**config.mk**
```make
export PLATFORM = asap7
export DESIGN_NAME = cu_mem_arbiter
export DESIGN_NICKNAME = d
export VERILOG_FILES = /design/src/rtl/cu_mem_arbiter.sv
export SDC_FILE = /design/constraint.sdc
export NUM_CORES = 1
export LEC_CHECK = 0
export BUFFER_PORTS_ARGS = -buffer_cell BUFx4_ASAP7_75t_R
export CORE_AREA = 1 1 18.4 18.6
export CORNER = BC
export CTS_CLUSTER_DIAMETER = 30
export DETAILED_ROUTE_END_ITERATION = 8
export DIE_AREA = 0 0 19.4 19.6
export PLACE_DENSITY = 0.85
export SYNTH_ARGS = -nofsm -noshare
export SYNTH_HDL_FRONTEND = slang
export SYNTH_SLANG_ARGS = --single-unit
```
**constraint.sdc**
```tcl
# times in ps, capacitances in fF
create_clock -name clk -period 320 [get_ports clk]
set_input_delay 48 -clock clk [delete_from_list [all_inputs] [get_ports clk]]
set_output_delay 48 -clock clk [all_outputs]
set_load 0.5 [all_outputs]
```
**src/rtl/cu_mem_arbiter.sv**
```systemverilog
// Round-robin arbiter that shares one memory read/write port among num_cu compute units.
// One transaction is in flight at a time, and a watchdog aborts transactions that get no response.
module cu_mem_arbiter #(
    parameter int num_cu         = 4,
    parameter int addr_width     = 32,
    parameter int data_width     = 32,
    parameter int timeout_cycles = 1024
) (
    input  logic                         clk,
    input  logic                         rst,
    input  logic [num_cu-1:0]            cu_read_req,
    input  logic [num_cu*addr_width-1:0] cu_read_addr,
    output logic [num_cu-1:0]            cu_read_valid,
    output logic [data_width-1:0]        cu_read_data,
    input  logic [num_cu-1:0]            cu_write_req,
    input  logic [num_cu*addr_width-1:0] cu_write_addr,
    input  logic [num_cu*data_width-1:0] cu_write_data,
    output logic [num_cu-1:0]            cu_write_ack,
    output logic                         mem_read_req,
    output logic [addr_width-1:0]        mem_read_addr,
    input  logic                         mem_read_valid,
    input  logic [data_width-1:0]        mem_read_data,
    output logic                         mem_write_req,
    output logic [addr_width-1:0]        mem_write_addr,
    output logic [data_width-1:0]        mem_write_data,
    input  logic                         mem_write_ack,
    output logic                         busy,
    output logic [$clog2(num_cu)-1:0]    grant_id,
    output logic                         timeout_err,
    output logic [$clog2(num_cu)-1:0]    timeout_id
);

    localparam int id_w  = $clog2(num_cu);
    localparam int cnt_w = (timeout_cycles > 1) ? $clog2(timeout_cycles) : 1;
    localparam bit wdog_en = (timeout_cycles > 0);
    localparam logic [cnt_w-1:0] cnt_last = cnt_w'((timeout_cycles > 0) ? timeout_cycles - 1 : 0);
    localparam logic [id_w:0]    num_cu_w = (id_w + 1)'(num_cu);
    localparam logic [id_w-1:0]  last_id  = id_w'(num_cu - 1);

    // Each wait state owns one state bit, so the downstream requests come straight from flops.
    typedef enum logic [1:0] {
        IDLE    = 2'b00,
        RD_WAIT = 2'b01,
        WR_WAIT = 2'b10
    } state_t;

    state_t           state, state_nxt;
    logic [id_w-1:0]  rr_ptr;
    logic [id_w-1:0]  winner;
    logic             any_req;
    logic [num_cu-1:0] eligible;
    logic [cnt_w-1:0] wait_cnt;
    logic             resp;
    logic             expired;

    assign eligible      = cu_read_req | cu_write_req;
    assign mem_read_req  = state[0];
    assign mem_write_req = state[1];
    assign busy          = (state != IDLE);

    assign resp    = (state == RD_WAIT && mem_read_valid) || (state == WR_WAIT && mem_write_ack);
    assign expired = wdog_en && (state != IDLE) && (wait_cnt == cnt_last) && !resp;

    // First eligible unit at or above rr_ptr, wrapping past num_cu-1.
    always_comb begin : arb_search
        logic [id_w:0] idx;
        // NOTE: every combinational output gets a default before any branch, so no latch is inferred.
        any_req = 1'b0;
        winner  = '0;
        idx     = '0;
        for (int k = 0; k < num_cu; k++) begin
            idx = {1'b0, rr_ptr} + (id_w + 1)'(k);
            if (idx >= num_cu_w) begin
                idx = idx - num_cu_w;
            end
            if (!any_req && eligible[idx[id_w-1:0]]) begin
                any_req = 1'b1;
                winner  = idx[id_w-1:0];
            end
        end
    end

    always_comb begin
        state_nxt     = state;
        cu_read_valid = '0;
        cu_write_ack  = '0;
        cu_read_data  = '0;
        case (state)
            IDLE: begin
                if (any_req) begin
                    state_nxt = cu_read_req[winner] ? RD_WAIT : WR_WAIT;
                end
            end
            RD_WAIT: begin
                if (mem_read_valid) begin
                    cu_read_valid[grant_id] = 1'b1;
                    cu_read_data            = mem_read_data;
                    state_nxt               = IDLE;
                end else if (expired) begin
                    state_nxt = IDLE;
                end
            end
            WR_WAIT: begin
                if (mem_write_ack) begin
                    cu_write_ack[grant_id] = 1'b1;
                    state_nxt              = IDLE;
                end else if (expired) begin
                    state_nxt = IDLE;
                end
            end
            default: state_nxt = IDLE;
        endcase
    end

    // NOTE: sequential state uses non-blocking assignments so every flop samples pre-edge values.
    always_ff @(posedge clk) begin
        if (rst) begin
            state          <= IDLE;
            rr_ptr         <= '0;
            grant_id       <= '0;
            wait_cnt       <= '0;
            mem_read_addr  <= '0;
            mem_write_addr <= '0;
            mem_write_data <= '0;
            timeout_err    <= 1'b0;
            timeout_id     <= '0;
        end else begin
            state <= state_nxt;
            if (state == IDLE) begin
                wait_cnt <= '0;
                if (any_req) begin
                    grant_id <= winner;
                    rr_ptr   <= (winner == last_id) ? '0 : winner + id_w'(1);
                    if (cu_read_req[winner]) begin
                        mem_read_addr <= cu_read_addr[int'(winner)*addr_width +: addr_width];
                    end else begin
                        mem_write_addr <= cu_write_addr[int'(winner)*addr_width +: addr_width];
                        mem_write_data <= cu_write_data[int'(winner)*data_width +: data_width];
                    end
                end
            end else begin
                wait_cnt <= wait_cnt + cnt_w'(1);
            end
            if (expired) begin
                timeout_err <= 1'b1;
                if (!timeout_err) begin
                    timeout_id <= grant_id;
                end
            end
        end
    end

endmodule
```
**Yosys cells after proc, flatten, opt, wreduce, memory -nomap -nowiden**

Cells that the tools add are included.

- Bits in registers: 115
- Input port bits: 428
- Logic and storage cells: 97

- $add $sub $neg: 9
- Order comparisons: 11
- Equality and inequality tests: 5
- Shift operators: 3
- Muxes and demuxes: 37
- Bitwise logic cells: 3
- Reduce and logical (&&, ||, !) cells: 20

Operator list:

| operator | count |
|---|---|
| $shiftx 128x8->32 | 3 |
| $mux 32 | 2 |
| $mux 2 | 14 |
| $lt 2x3->1 const B | 6 |
| $mux 4 | 4 |
| $add 10x1->10 const B | 1 |
| $bmux 1 s2 | 5 |
| $eq 10x10->1 const B | 1 |
| $mux 1 | 10 |
| $ge 3x3->1 const B | 3 |
| $logic_and 1x1->1 | 8 |
| $sub 2x1->2 const B | 4 |
| $add 2x2->3 const B | 2 |
| $pmux 2 s3 | 1 |
| $reduce_and 3->1 | 2 |
| $eq 2x2->1 const B | 2 |
| $logic_not 1->1 | 4 |
| $or 4x4->4 | 1 |
| $reduce_and 2->1 | 2 |
| $add 2x1->3 const B | 1 |
| $ge 2x3->1 const B | 1 |
| $add 2x1->2 const B | 1 |
| $demux 1 s2 | 1 |
| $eq 2x1->1 const B | 1 |
| 7 further kinds | 8 |

**Depth between registers and ports, before layout**

Gate-level depths: netlist (run 1).

- Word-level depth: 19
- Depth in mapped cells: 9

**Least setup slack after synthesis (run 1)**

OpenSTA, ideal clock, no wires.

- Path type: input port to flip-flop
- From: input cu_read_req[3]
- To: register mem_read_addr[0]
- Setup time: 15.1 ps
- Arrival: 240.1 ps
- Data required time: 304.9 ps
- Slack: 64.8 ps
- Cell stages on the path: 8
- Path buffers: 2
- Cell sequence: NOR2x1 > AOI221x1 > OR2x2 > AOI221x1 > BUFx2 > BUFx2 > OA31x2 > OA21x2

- Longest elaborated chain between the ends: 16
- Elaborated cells between the ends (all ways): 27
- Those cells by class: shift (1); mux (18); bitwise (1); reduce/logical (7)

RTL lines:

| item | RTL line | RTL |
|---|---|---|
| from (decl) | 11 | `input logic [num_cu-1:0] cu_read_req,` |
| parallel branches: the longest is 16 deep, another holds $or 4x4->4 | -- |  |
| to (signal assigned) | 135 | `mem_read_addr <= cu_read_addr[int'(winner)*addr_width +: addr_width];` |
| to (decl) | 20 | `output logic [addr_width-1:0] mem_read_addr,` |

Parallel ways; which one is timed is not known. The select of a mux whose other input is x is not followed.
A chain may end at the register's enable or synchronous reset.

**Worst setup path in the final report (run 1)**

- From: register rr_ptr[0]
- To: register mem_write_data[9]

- Longest elaborated chain between the ends: 18
- Elaborated cells between the ends (all ways): 42
- Those cells by class: add/sub (7); order compare (4); shift (1); mux (22); bitwise (1); reduce/logical (7)

RTL lines:

| item | RTL line | RTL |
|---|---|---|
| from (decl) | 48 | `logic [id_w-1:0] rr_ptr;` |
| from (signal assigned) | 133 | `rr_ptr <= (winner == last_id) ? '0 : winner + id_w'(1);` |
| parallel branches: the longest is 18 deep, another holds $add 2x1->3 | -- |  |
| to (signal assigned) | 138 | `mem_write_data <= cu_write_data[int'(winner)*data_width +: data_width];` |
| to (decl) | 25 | `output logic [data_width-1:0] mem_write_data,` |

Parallel ways; which one is timed is not known. The select of a mux whose other input is x is not followed.

==> impl_metrics.py, run 1 <==
metrics = {
    "logic_synthesis": {
        "netlist_area_um2": 142.3,
        "netlist.area_leader.share": 0.2356,
        "synthXorXnorAreaFrac": 0.003380,
        "synth_compound_area_frac": 0.2982,
        "synth-simple-area-share": 0.3430,
        "syn_avg_cell_area_um2": 0.1195,
        "synth_comb_area_leader": "simple AND/OR/NAND/NOR gates",
        "yosys_warnings": 1,
        "syn_nets": 1619,
        "yosys.area.top_type": "DFFHQNx1",
        "seq_area_frac_synth": 0.2356,
        "ys_seq_elements": 115,
        "syn_inst": 1191,
        "synth_area_leaders": "DFFHQNx1, AND3x1, AO221x1, BUFx2, AND5x1",
        "netlist-cell-type-count": 24,
        "synthAdderAreaFrac": 0,
    },
    "route": {
        "wl_m4_um": 1005,
        "m3_length_um": 2188,
        "drt_iter0_markers": 659,
        "routed_wl_um": 5154,
        "drt_pass1_iterations": 5,
        "vias_per_cell": 8.446,
        "num_vias": 15180,
        "post_drt_wl_per_cell_um": 2.868,
        "drt-m2-wl_um": 1556,
        "antenna_left": 0,
        "drc_errors": 0,
    },
    "clock_tree": {
        "insertion_delay_ps": 62,
        "clk_pin_slew_ps": 12,
        "cts_buffer_depth": 2,
        "tritoncts": "done",
        "hold_buffers": 1,
        "post_cts_resized": 0,
        "cts_root_buf": "BUFx4",
        "cts_inserted_buffers": 17,
        "cts_sinks": 115,
        "post_cts.repair.setup_buffers": 0,
        "htree_levels": 4,
    },
    "critical_path": {
        "r2r_slack_ps": 32,
        "crit_fanout": 64,
        "arrival_ps": 347,
        "crit_slowest_cell": "DFFHQNx1",
        "critPathRequiredTime_ps": 379,
        "cp_slowest_stage_delay_ps": 48,
        "end_kind": "flip-flop",
        "path_cells": "OA21x2 -> OAI21x1 -> AND4x2 -> AOI221x1 -> BUFx24 -> AO221x1 -> OA211x2",
        "crit_type": "flip-flop to flip-flop",
        "cp-start-kind": "flip-flop",
    },
    "hold_path": {
        "hold_class": "primary input to flip-flop",
    },
    "global_route": {
        "grt_usage": 0.1553,
        "grt_max_degree": 92,
        "grt-ovfl-total": 0,
        "grt_pass1_vias": 13730,
        "grt_pass1_wl_um": 7566,
    },
    "place": {
        "dp_slack_ps": 20.09,
        "dp_hpwl_um": 3853,
        "portBuffers": 571,
        "gp_congestion": 0.6231,
    },
    "power": {
        "power_density_nw_per_um2": 26000,
        "power_frac_comb": 0.661,
        "internal_power_mw": 3.326,
        "pwr-share-seq": 0.187,
        "swShare": 0.3740,
        "max-vdd-ir-drop_v": 0.008712,
        "clockPowerShare": 0.152,
        "netSwitchingPower_mw": 1.987,
        "leakage_nw": 138.4,
    },
    "sta": {
        "rsz0062_at_grt": "no",
        "tns_ps": 0,
        "hold_viol": 0,
        "fmax_mhz": 3471,
        "hold-worst-slack_ps": 9.769,
        "tightest_slew_ps": 128.6,
        "fin_worst_skew_ps": 3.608,
        "setup_viol": 0,
        "slew_headroom": 0.5980,
        "fin_crit_sh": 0.9003,
        "fin_ws_ps": 31.91,
        "drv_slew": 0,
        "fin_crit_ps": 288.1,
    },
    "die": {
        "die_h_um": 19.60,
        "dieArea_um2": 380.2,
        "die_w_um": 19.40,
        "start_util": 0.4752,
        "design.portCount": 572,
        "coreArea_um2": 299.5,
        "rows": 64,
    },
    "layout": {
        "diodes": 0,
        "drive_gt1_frac": 0.5231,
        "area_growth_pct": 43.58,
        "final_nets": 2084,
    },
    "run": {
        "drv_cap": 0,
    },
    "status": {
        "outcome": "complete, no violations",
    },
}
==> worst paths after layout <==
path	start	endpoint	cells after the start
max	rr_ptr[0]	mem_write_data[9]	7
min	rst	timeout_err	3
max reg2reg	rr_ptr[0]	mem_write_data[9]	7
min reg2reg	timeout_err	timeout_err	1
==> power by group through the flow <==
| stage | Sequential (mW) | Clock (mW) | Combinational [mW] |
|---|---|---|---|
| 4_1_cts | 0.995 | 0.809 | 3.49 |
| 3_5_place_dp | 1.01 | 0 | 3.47 |
| 6_report | 0.995 | 0.809 | 3.51 |
| 2_1_floorplan | 1.00 | 0 | 2.66 |
| 3_3_place_gp | 1.01 | 0 | 3.45 |
| 5_1_grt | 1.00 | 0.829 | 3.62 |
==> through the flow <==
step                std cells  power [mW]    util  area [um2]
global placement         1764       4.461  0.6601       197.7
finish                   1797       5.314  0.6822       204.4
global route             1797       5.455  0.6822       204.4
CTS                      1797       5.292  0.6822       204.4
floorplan                1191       3.664       -       142.3
detailed placement       1764       4.485  0.6601       197.7
==> flip-flops by register name, summed over array words and instances (netlist names) <==
name / cells
grant_id: 2
timeout_err: 1
mem_write_addr: 32
mem_write_data: 32
state: 2
mem_read_addr: 32
rr_ptr: 2
wait_cnt: 10
timeout_id: 2
==> final cells by class <==
cell class	instances	area, um2
Timing Repair Buffer	614	63.95
Clock inverter	6	0.4957
Tap cell	128	3.732
Sequential cell	115	33.53
Clock buffer	26	6.051
Fill cell	1557	95.18
Inverter	110	4.826
Multi-Input combinational cell	798	91.77
==> synth_stat cells <==
master    count
AND3x1      276
BUFx2       168
DFFHQNx1    115
INVx1       110
AO221x1      98
AND5x1       96
OA211x2      69
OR4x1        67
OA21x2       41
AND2x2       39
AO211x2      32
OA31x2       32
NAND2x1      11
OR2x2         8
NOR2x1        6
OAI21x1       4
OR5x1         4
AND4x1        3
OR3x1         3
AOI211x1      2
AOI21x1       2
AOI221x1      2
XOR2x2        2
XNOR2x2       1
==> routing by layer <==
layer  vias up  global-route usage  share of wire
M7           -                   0              0
M6           0                   0              0
M5           0             0.07427          0.078
M4         362              0.1052           0.19
M3        1821              0.2702           0.42
M2        7422              0.3205           0.30
M1        5572                   -              -
==> cells by family (layout without fill, tap and decap cells) <==
group	count (synthesis)	count (layout)
XOR/XNOR	3	3
buffers and inverters	278	756
AND/OR/NAND/NOR	513	513
AO/OA/AOI/OAI	282	282
flip-flops	115	115
==> layout by cell type, fill, tap and decap left out, types with 39 or more instances in the layout <==
master,netlist,routed
DFFHQNx1,115,115
AND3x1,276,276
AO221x1,98,98
AND5x1,96,96
OA211x2,69,69
INVx1,110,109
OR4x1,67,66
BUFx4,0,572
OA21x2,41,41
AND2x2,39,39
==> worst max-delay path: cells and delay by family (launching register included) <==
kind,cells,cell delay [ps]
simple gates,1,37
compound gates,5,129
buf+inv,1,35
flops,1,48
(Power assumes the default switching activity.)
==> run 2, diff against run 1 <==
==> constraint.sdc (replaced) <==
# times in ps, capacitances in fF
create_clock -name clk -period 315 [get_ports clk]
set_input_delay 31.5 -clock clk [delete_from_list [all_inputs] [get_ports clk]]
set_output_delay 31.5 -clock clk [all_outputs]
set_load 0.5 [all_outputs]
==> impl_metrics.py, run 2 (synthesis gave the netlist of run 1 again) <==
metrics = {
    "status": {
        "outcome": "complete, no violations",
    },
    "global_route": {
        "grt-ovfl-total": 0,
        "grt_usage": 0.1561,
        "grt_pass1_vias": 13820,
        "grt_pass1_wl_um": 7641,
        "grt_max_degree": 88,
    },
    "hold_path": {
        "hold_class": "primary input to flip-flop",
        "whs_path_depth": 4,
        "worstHoldStart": "rst",
        "hold_path_end": "timeout_err",
    },
    "route": {
        "num_vias": 15280,
        "antenna_left": 0,
        "drt_pass1_iterations": 6,
        "routed_wl_um": 5146,
        "vias_per_cell": 8.478,
        "post_drt_wl_per_cell_um": 2.856,
        "drc_errors": 0,
        "drt_iter0_markers": 863,
    },
    "die": {
        "die_h_um": 19.60,
        "coreArea_um2": 299.5,
        "start_util": 0.4752,
        "dieArea_um2": 380.2,
        "die_w_um": 19.40,
        "rows": 64,
        "design.portCount": 572,
    },
    "sta": {
        "rsz0062_at_grt": "no",
        "hold_viol": 0,
        "setup_viol": 0,
        "fin_crit_ps": 310.3,
        "fin_ws_ps": 4.716,
        "fin_worst_skew_ps": 3.729,
        "slew_headroom": 0.3336,
        "drv_slew": 0,
        "fmax_mhz": 3223,
        "fin_crit_sh": 0.9850,
        "tns_ps": 0,
        "tightest_slew_ps": 213.3,
    },
    "place": {
        "portBuffers": 571,
        "dp_slack_ps": 42.47,
        "dpl.cell_count": 1768,
        "dp_hpwl_um": 3825,
        "gp_congestion": 0.6218,
    },
    "layout": {
        "final_nets": 2089,
        "reg_top3": "mem_read_addr: 32 flops, mem_write_addr: 32 flops, mem_write_data: 32 flops",
        "area_growth_pct": 43.21,
        "final_common_cell": "BUFx4",
        "diodes": 0,
        "fillers": 1548,
        "final_core_util": 0.6805,
        "multi_input_area_um2": 91.77,
        "drive_gt1_frac": 0.5245,
        "final_cell_mix": "BUFx4, AND3x1, DFFHQNx1",
        "final-seq-area_um2": 33.53,
        "final_cells": 1802,
    },
    "critical_path": {
        "arrival_ps": 367,
        "r2r_end": "mem_write_data[23]",
        "crit_type": "flip-flop to flip-flop",
        "r2r_slack_ps": 5,
        "cpMostUsedCell": "OA21x2",
        "path_cells": "OA21x2 -> OA21x2 -> OR4x2 -> BUFx24 -> AND3x1 -> OR4x1 -> OA211x2",
        "cp_slowest_stage_delay_ps": 47,
        "crit_slowest_cell": "DFFHQNx1",
        "r2r_start": "rr_ptr[0]",
        "critPathRequiredTime_ps": 372,
        "reg2reg_depth": 7,
        "end_kind": "flip-flop",
        "crit_fanout": 87,
        "cp-start-kind": "flip-flop",
    },
    "power": {
        "max-vdd-ir-drop_v": 0.009943,
        "leakage_nw": 137.5,
        "power_density_nw_per_um2": 26260,
    },
    "clock_tree": {
        "cts_sinks": 115,
        "cts_root_buf": "BUFx4",
        "cts_buffer_depth": 2,
        "htree_levels": 4,
        "tritoncts": "done",
        "insertion_delay_ps": 61,
        "cts_inserted_buffers": 17,
        "post_cts_resized": 0,
        "clk_pin_slew_ps": 11,
    },
    "run": {
        "drv_cap": 0,
    },
}
-- run 2: cell count changes in the layout (fill, tap and decap cells not counted), sizes merged --
cell and delta:
INV -3, BUF +8
-- run 2: how the worst max path moves through the flow --
stage	from	end	slack, ps
after global routing	rr_ptr[0]	mem_write_addr[30]	11
after detailed placement	cu_read_req[3]	mem_read_addr[29]	42
after global placement	cu_read_req[3]	mem_read_addr[25]	46
after floorplan	rr_ptr[0]	mem_read_addr[0]	64
after CTS	rr_ptr[0]	mem_read_addr[25]	53
final	rr_ptr[0]	mem_write_data[23]	5
-- run 2: per-layer routing --
layer / vias up / wire [um] / global-route usage
M7: - / 0 / 0
M6: 0 / 2 / 0
M5: 2 / 425 / 0.07845
M4: 376 / 1033 / 0.1029
M3: 1843 / 2129 / 0.2652
M2: 7475 / 1555 / 0.3291
M1: 5582 / - / -
-- run 2: layout make-up --
type | instances | share of cell area
tap | 128 | 0.01831
timing repair buffer | 619 | 0.3127
multi-input combinational | 798 | 0.4502
sequential | 115 | 0.1645
clock buffer | 29 | 0.02954
inverter | 110 | 0.02368
clock inverter | 3 | 0.001073
-- run 2: power breakdown --
| group | internal [mW] | switching (mW) |
|---|---|---|
| logic | 1.88 | 1.68 |
| registers | 0.937 | 0.0750 |
| clock network | 0.539 | 0.246 |
-- run 2: critical path, delay by kind of cell, from the launching register on --
family                 cells  cell delay (ps)
AND/OR/NAND/NOR            3              104
AO/OA/AOI/OAI              3               64
flip-flops                 1               47
buffers and inverters      1               25
-- run 2: timing repair --
action | CTS | global route
hold buffers | 2 | 0
setup endpoints to repair | 0 | 0
setup buffers | 0 | 0
hold endpoints to repair | 2 | 0
-- run 2: metrics by stage --
| stage | hold slack [ps] | power (mW) | instance area [um2] |
|---|---|---|---|
| 3_3_place_gp | 36.09 | 4.521 | 197.4 |
| 2_1_floorplan | 26.23 | 3.723 | 142.3 |
| 6_report | 7.129 | 5.352 | 203.8 |
| 3_5_place_dp | 37.48 | 4.538 | 197.4 |
| 5_1_grt | 4.275 | 5.494 | 203.8 |
| 4_1_cts | 5.035 | 5.327 | 203.8 |
==> run 3, diff against run 2 <==
--- a/config.mk
+++ b/config.mk
@@ -7,4 +7,5 @@
 export LEC_CHECK = 0
+export ABC_AREA = 1
 export BUFFER_PORTS_ARGS = -buffer_cell BUFx4_ASAP7_75t_R
-export CORE_AREA = 1 1 18.4 18.6
+export CORE_AREA = 1 1 18.7 18.9
 export CORNER = BC
@@ -12,4 +13,4 @@
 export DETAILED_ROUTE_END_ITERATION = 8
-export DIE_AREA = 0 0 19.4 19.6
-export PLACE_DENSITY = 0.85
+export DIE_AREA = 0 0 19.7 19.9
+export PLACE_DENSITY = 0.87
 export SYNTH_ARGS = -nofsm -noshare
==> constraint.sdc (replaced) <==
# times in ps, capacitances in fF
create_clock -name clk -period 315 [get_ports clk]
set_input_delay 63 -clock clk [delete_from_list [all_inputs] [get_ports clk]]
set_output_delay 63 -clock clk [all_outputs]
set_load 0.5 [all_outputs]
==> impl_metrics.py, run 3 <==
metrics = {
    "logic_synthesis": {
        "synth_compound_area_frac": 0.3760,
        "syn_inst": 1462,
        "synthAdderAreaFrac": 0,
        "netlist.area_leader.share": 0.2775,
        "netlist_area_um2": 154.7,
        "synth_area_leaders": "OAI21x1, DFFHQNx1, NOR2x1, INVx1, AND2x2",
        "synth-simple-area-share": 0.2781,
        "async_flop_share": 0,
        "netlist-cell-type-count": 27,
        "yosys-top-cells-count": "OAI21x1, NOR2x1, INVx1",
        "synth_ff_type": "DFFHQNx1",
        "seq_area_frac_synth": 0.2168,
        "syn_nets": 1890,
        "yosysMostFrequentCell": "OAI21x1",
        "synthXorXnorAreaFrac": 0.003110,
        "synth_comb_area_leader": "compound AO/OA/AOI/OAI gates",
        "yosys_warnings": 1,
        "yosys.area.top_type": "OAI21x1",
        "ys_seq_elements": 115,
        "syn_avg_cell_area_um2": 0.1058,
    },
    "critical_path": {
        "critPathRequiredTime_ps": 372,
        "r2r_end": "mem_write_data[2]",
        "end_kind": "flip-flop",
        "crit_fanout": 26,
        "crit_type": "flip-flop to flip-flop",
        "path_cells": "BUFx6f -> INVx4 -> OAI21x1 -> NAND2x1 -> NAND2x1 -> NAND2x2 -> NOR2x1 -> OAI21x1 -> BUFx6f -> INVx3 -> BUFx6f -> OAI21x1 -> OAI21x1 -> OAI21x1 -> NOR2x1",
        "r2r_start": "rr_ptr[0]",
        "crit_slowest_cell": "DFFHQNx1",
        "r2r_slack_ps": 8,
        "cpMostUsedCell": "OAI21x1",
        "arrival_ps": 365,
        "reg2reg_depth": 15,
        "cp-start-kind": "flip-flop",
        "cp_slowest_stage_delay_ps": 40,
    },
    "sta": {
        "slew_headroom": 0.6557,
        "fin_crit_sh": 0.9761,
        "setup_viol": 0,
        "fmax_mhz": 3252,
        "tightest_slew_ps": 110.2,
        "drv_slew": 0,
        "fin_worst_skew_ps": 4.479,
        "hold_viol": 0,
        "fin_crit_ps": 307.5,
    },
    "route": {
        "post_drt_wl_per_cell_um": 2.157,
        "routed_wl_um": 4698,
        "drc_errors": 0,
        "antenna_left": 0,
        "drt_pass1_iterations": 4,
        "drt_iter0_markers": 155,
        "vias_per_cell": 6.586,
        "num_vias": 14340,
    },
    "clock_tree": {
        "cts_root_buf": "BUFx4",
        "cts_sinks": 115,
        "tritoncts": "done",
        "hold_buffers": 0,
        "cts_inserted_buffers": 17,
        "clk_pin_slew_ps": 11,
        "insertion_delay_ps": 63,
        "htree_levels": 4,
        "cts_buffer_depth": 2,
    },
    "hold_path": {
        "worstHoldStart": "rst",
        "whs_path_depth": 2,
        "hold_class": "primary input to flip-flop",
        "hold_path_end": "state[0]",
    },
    "layout": {
        "fillers": 1638,
        "final_cell_mix": "BUFx4, OAI21x1, NOR2x1",
        "drive_gt1_frac": 0.3974,
        "final_common_cell": "BUFx4",
        "area_growth_pct": 45.02,
        "diodes": 0,
        "reg_top3": "mem_read_addr: 32 flops, mem_write_addr: 32 flops, mem_write_data: 32 flops",
        "final_nets": 2461,
        "final_cells": 2178,
    },
    "global_route": {
        "grt_pass1_vias": 14020,
        "grt_max_degree": 38,
        "grt-ovfl-total": 0,
        "grt_usage": 0.1444,
        "grt_pass1_wl_um": 7142,
    },
    "die": {
        "die_h_um": 19.90,
        "design.portCount": 572,
        "dieArea_um2": 392.0,
        "start_util": 0.4916,
        "coreArea_um2": 314.7,
        "die_w_um": 19.70,
        "rows": 66,
    },
    "place": {
        "portBuffers": 571,
        "gp_congestion": 0.6183,
        "dp_hpwl_um": 3958,
        "dpl.cell_count": 2133,
    },
    "status": {
        "outcome": "complete, no violations",
    },
    "run": {
        "drv_cap": 0,
    },
}
run 3: cell count changes in the layout (fill, tap and decap cells not counted), moves of 36 or more:
| cell | change |
|---|---|
| INVx1 | +143 |
| OA211x2 | -65 |
| AND2x2 | +63 |
| OR4x1 | -64 |
| AO221x1 | -98 |
| OAI21x1 | +364 |
| AOI21x1 | +74 |
| OA21x2 | -36 |
| NOR2x1 | +336 |
| AND3x1 | -259 |
| AND5x1 | -96 |
run 3: metrics by stage:
step	hold slack, ps	worst slack [ps]	area (um2)	TNS [ps]	utilization
CTS	11.52	7.163	222.6	0	0.7075
global placement	43.66	1.328	217.1	0	0.6900
finish	13.37	7.535	224.3	0	0.7130
global route	10.43	-2.801	224.3	-12.20	0.7130
detailed placement	43.32	-1.076	217.1	-1.154	0.6900
floorplan	42.44	21.81	154.7	0	-
run 3: routing by layer:
metal / vias to the layer above / GRT usage / wire length (um)
M2: 7185 / 0.2810 / 1449
M1: 5732 / - / -
M6: 0 / 0 / 0
M4: 278 / 0.09553 / 818
M7: - / 0 / 0
M5: 2 / 0.04817 / 295
M3: 1147 / 0.2833 / 2134
run 3: how the worst max path moves through the flow:
stage / from / to / slack, ps / depth (start not counted)
finish: rr_ptr[0] / mem_write_data[2] / 8 / 15
global placement: cu_read_req[0] / mem_write_addr[21] / 1 / 15
detailed placement: cu_read_req[2] / mem_read_addr[31] / -1 / 14
global route: rr_ptr[0] / mem_write_addr[20] / -3 / 15
CTS: rr_ptr[0] / mem_write_addr[21] / 7 / 16
floorplan: rr_ptr[0] / mem_write_addr[10] / 22 / 17
run 3: what timing repair did:
| action | CTS | global route |
|---|---|---|
| endpoints found under the setup margin | 0 | 86 |
| gates resized for setup | 0 | 8 |
| setup buffers | 0 | 12 |
run 3: kinds of logic (layout without fill, tap and decap cells):
kind of cell	after synthesis	in the layout
AO/OA/AOI/OAI	492	492
XOR/XNOR	3	3
buffers and inverters	364	948
flip-flops	115	115
AND/OR/NAND/NOR	488	488
run 3: worst max-delay path, delay by kind of cell, from the launching register on:
family / cells / cell delay, ps
AOI/OAI and AO/OA: 5 / 74
buffers and inverters: 5 / 90
DFF: 1 / 40
and+or+nand+nor: 5 / 72
run 3: area by class of cell:
type | count | area [um2] | area share
inverters | 256 | 11.31 | 0.05043
flip-flops and latches | 115 | 33.53 | 0.1495
clock buffers | 27 | 5.161 | 0.02301
repair buffers | 660 | 68.26 | 0.3043
well taps | 132 | 3.849 | 0.01716
clock inverters | 5 | 0.3645 | 0.001625
multi-input cells | 983 | 101.9 | 0.4540
Power of run 3 is not shown: default switching activity piles up to over one toggle a cycle in this logic, so the estimate is an artifact.
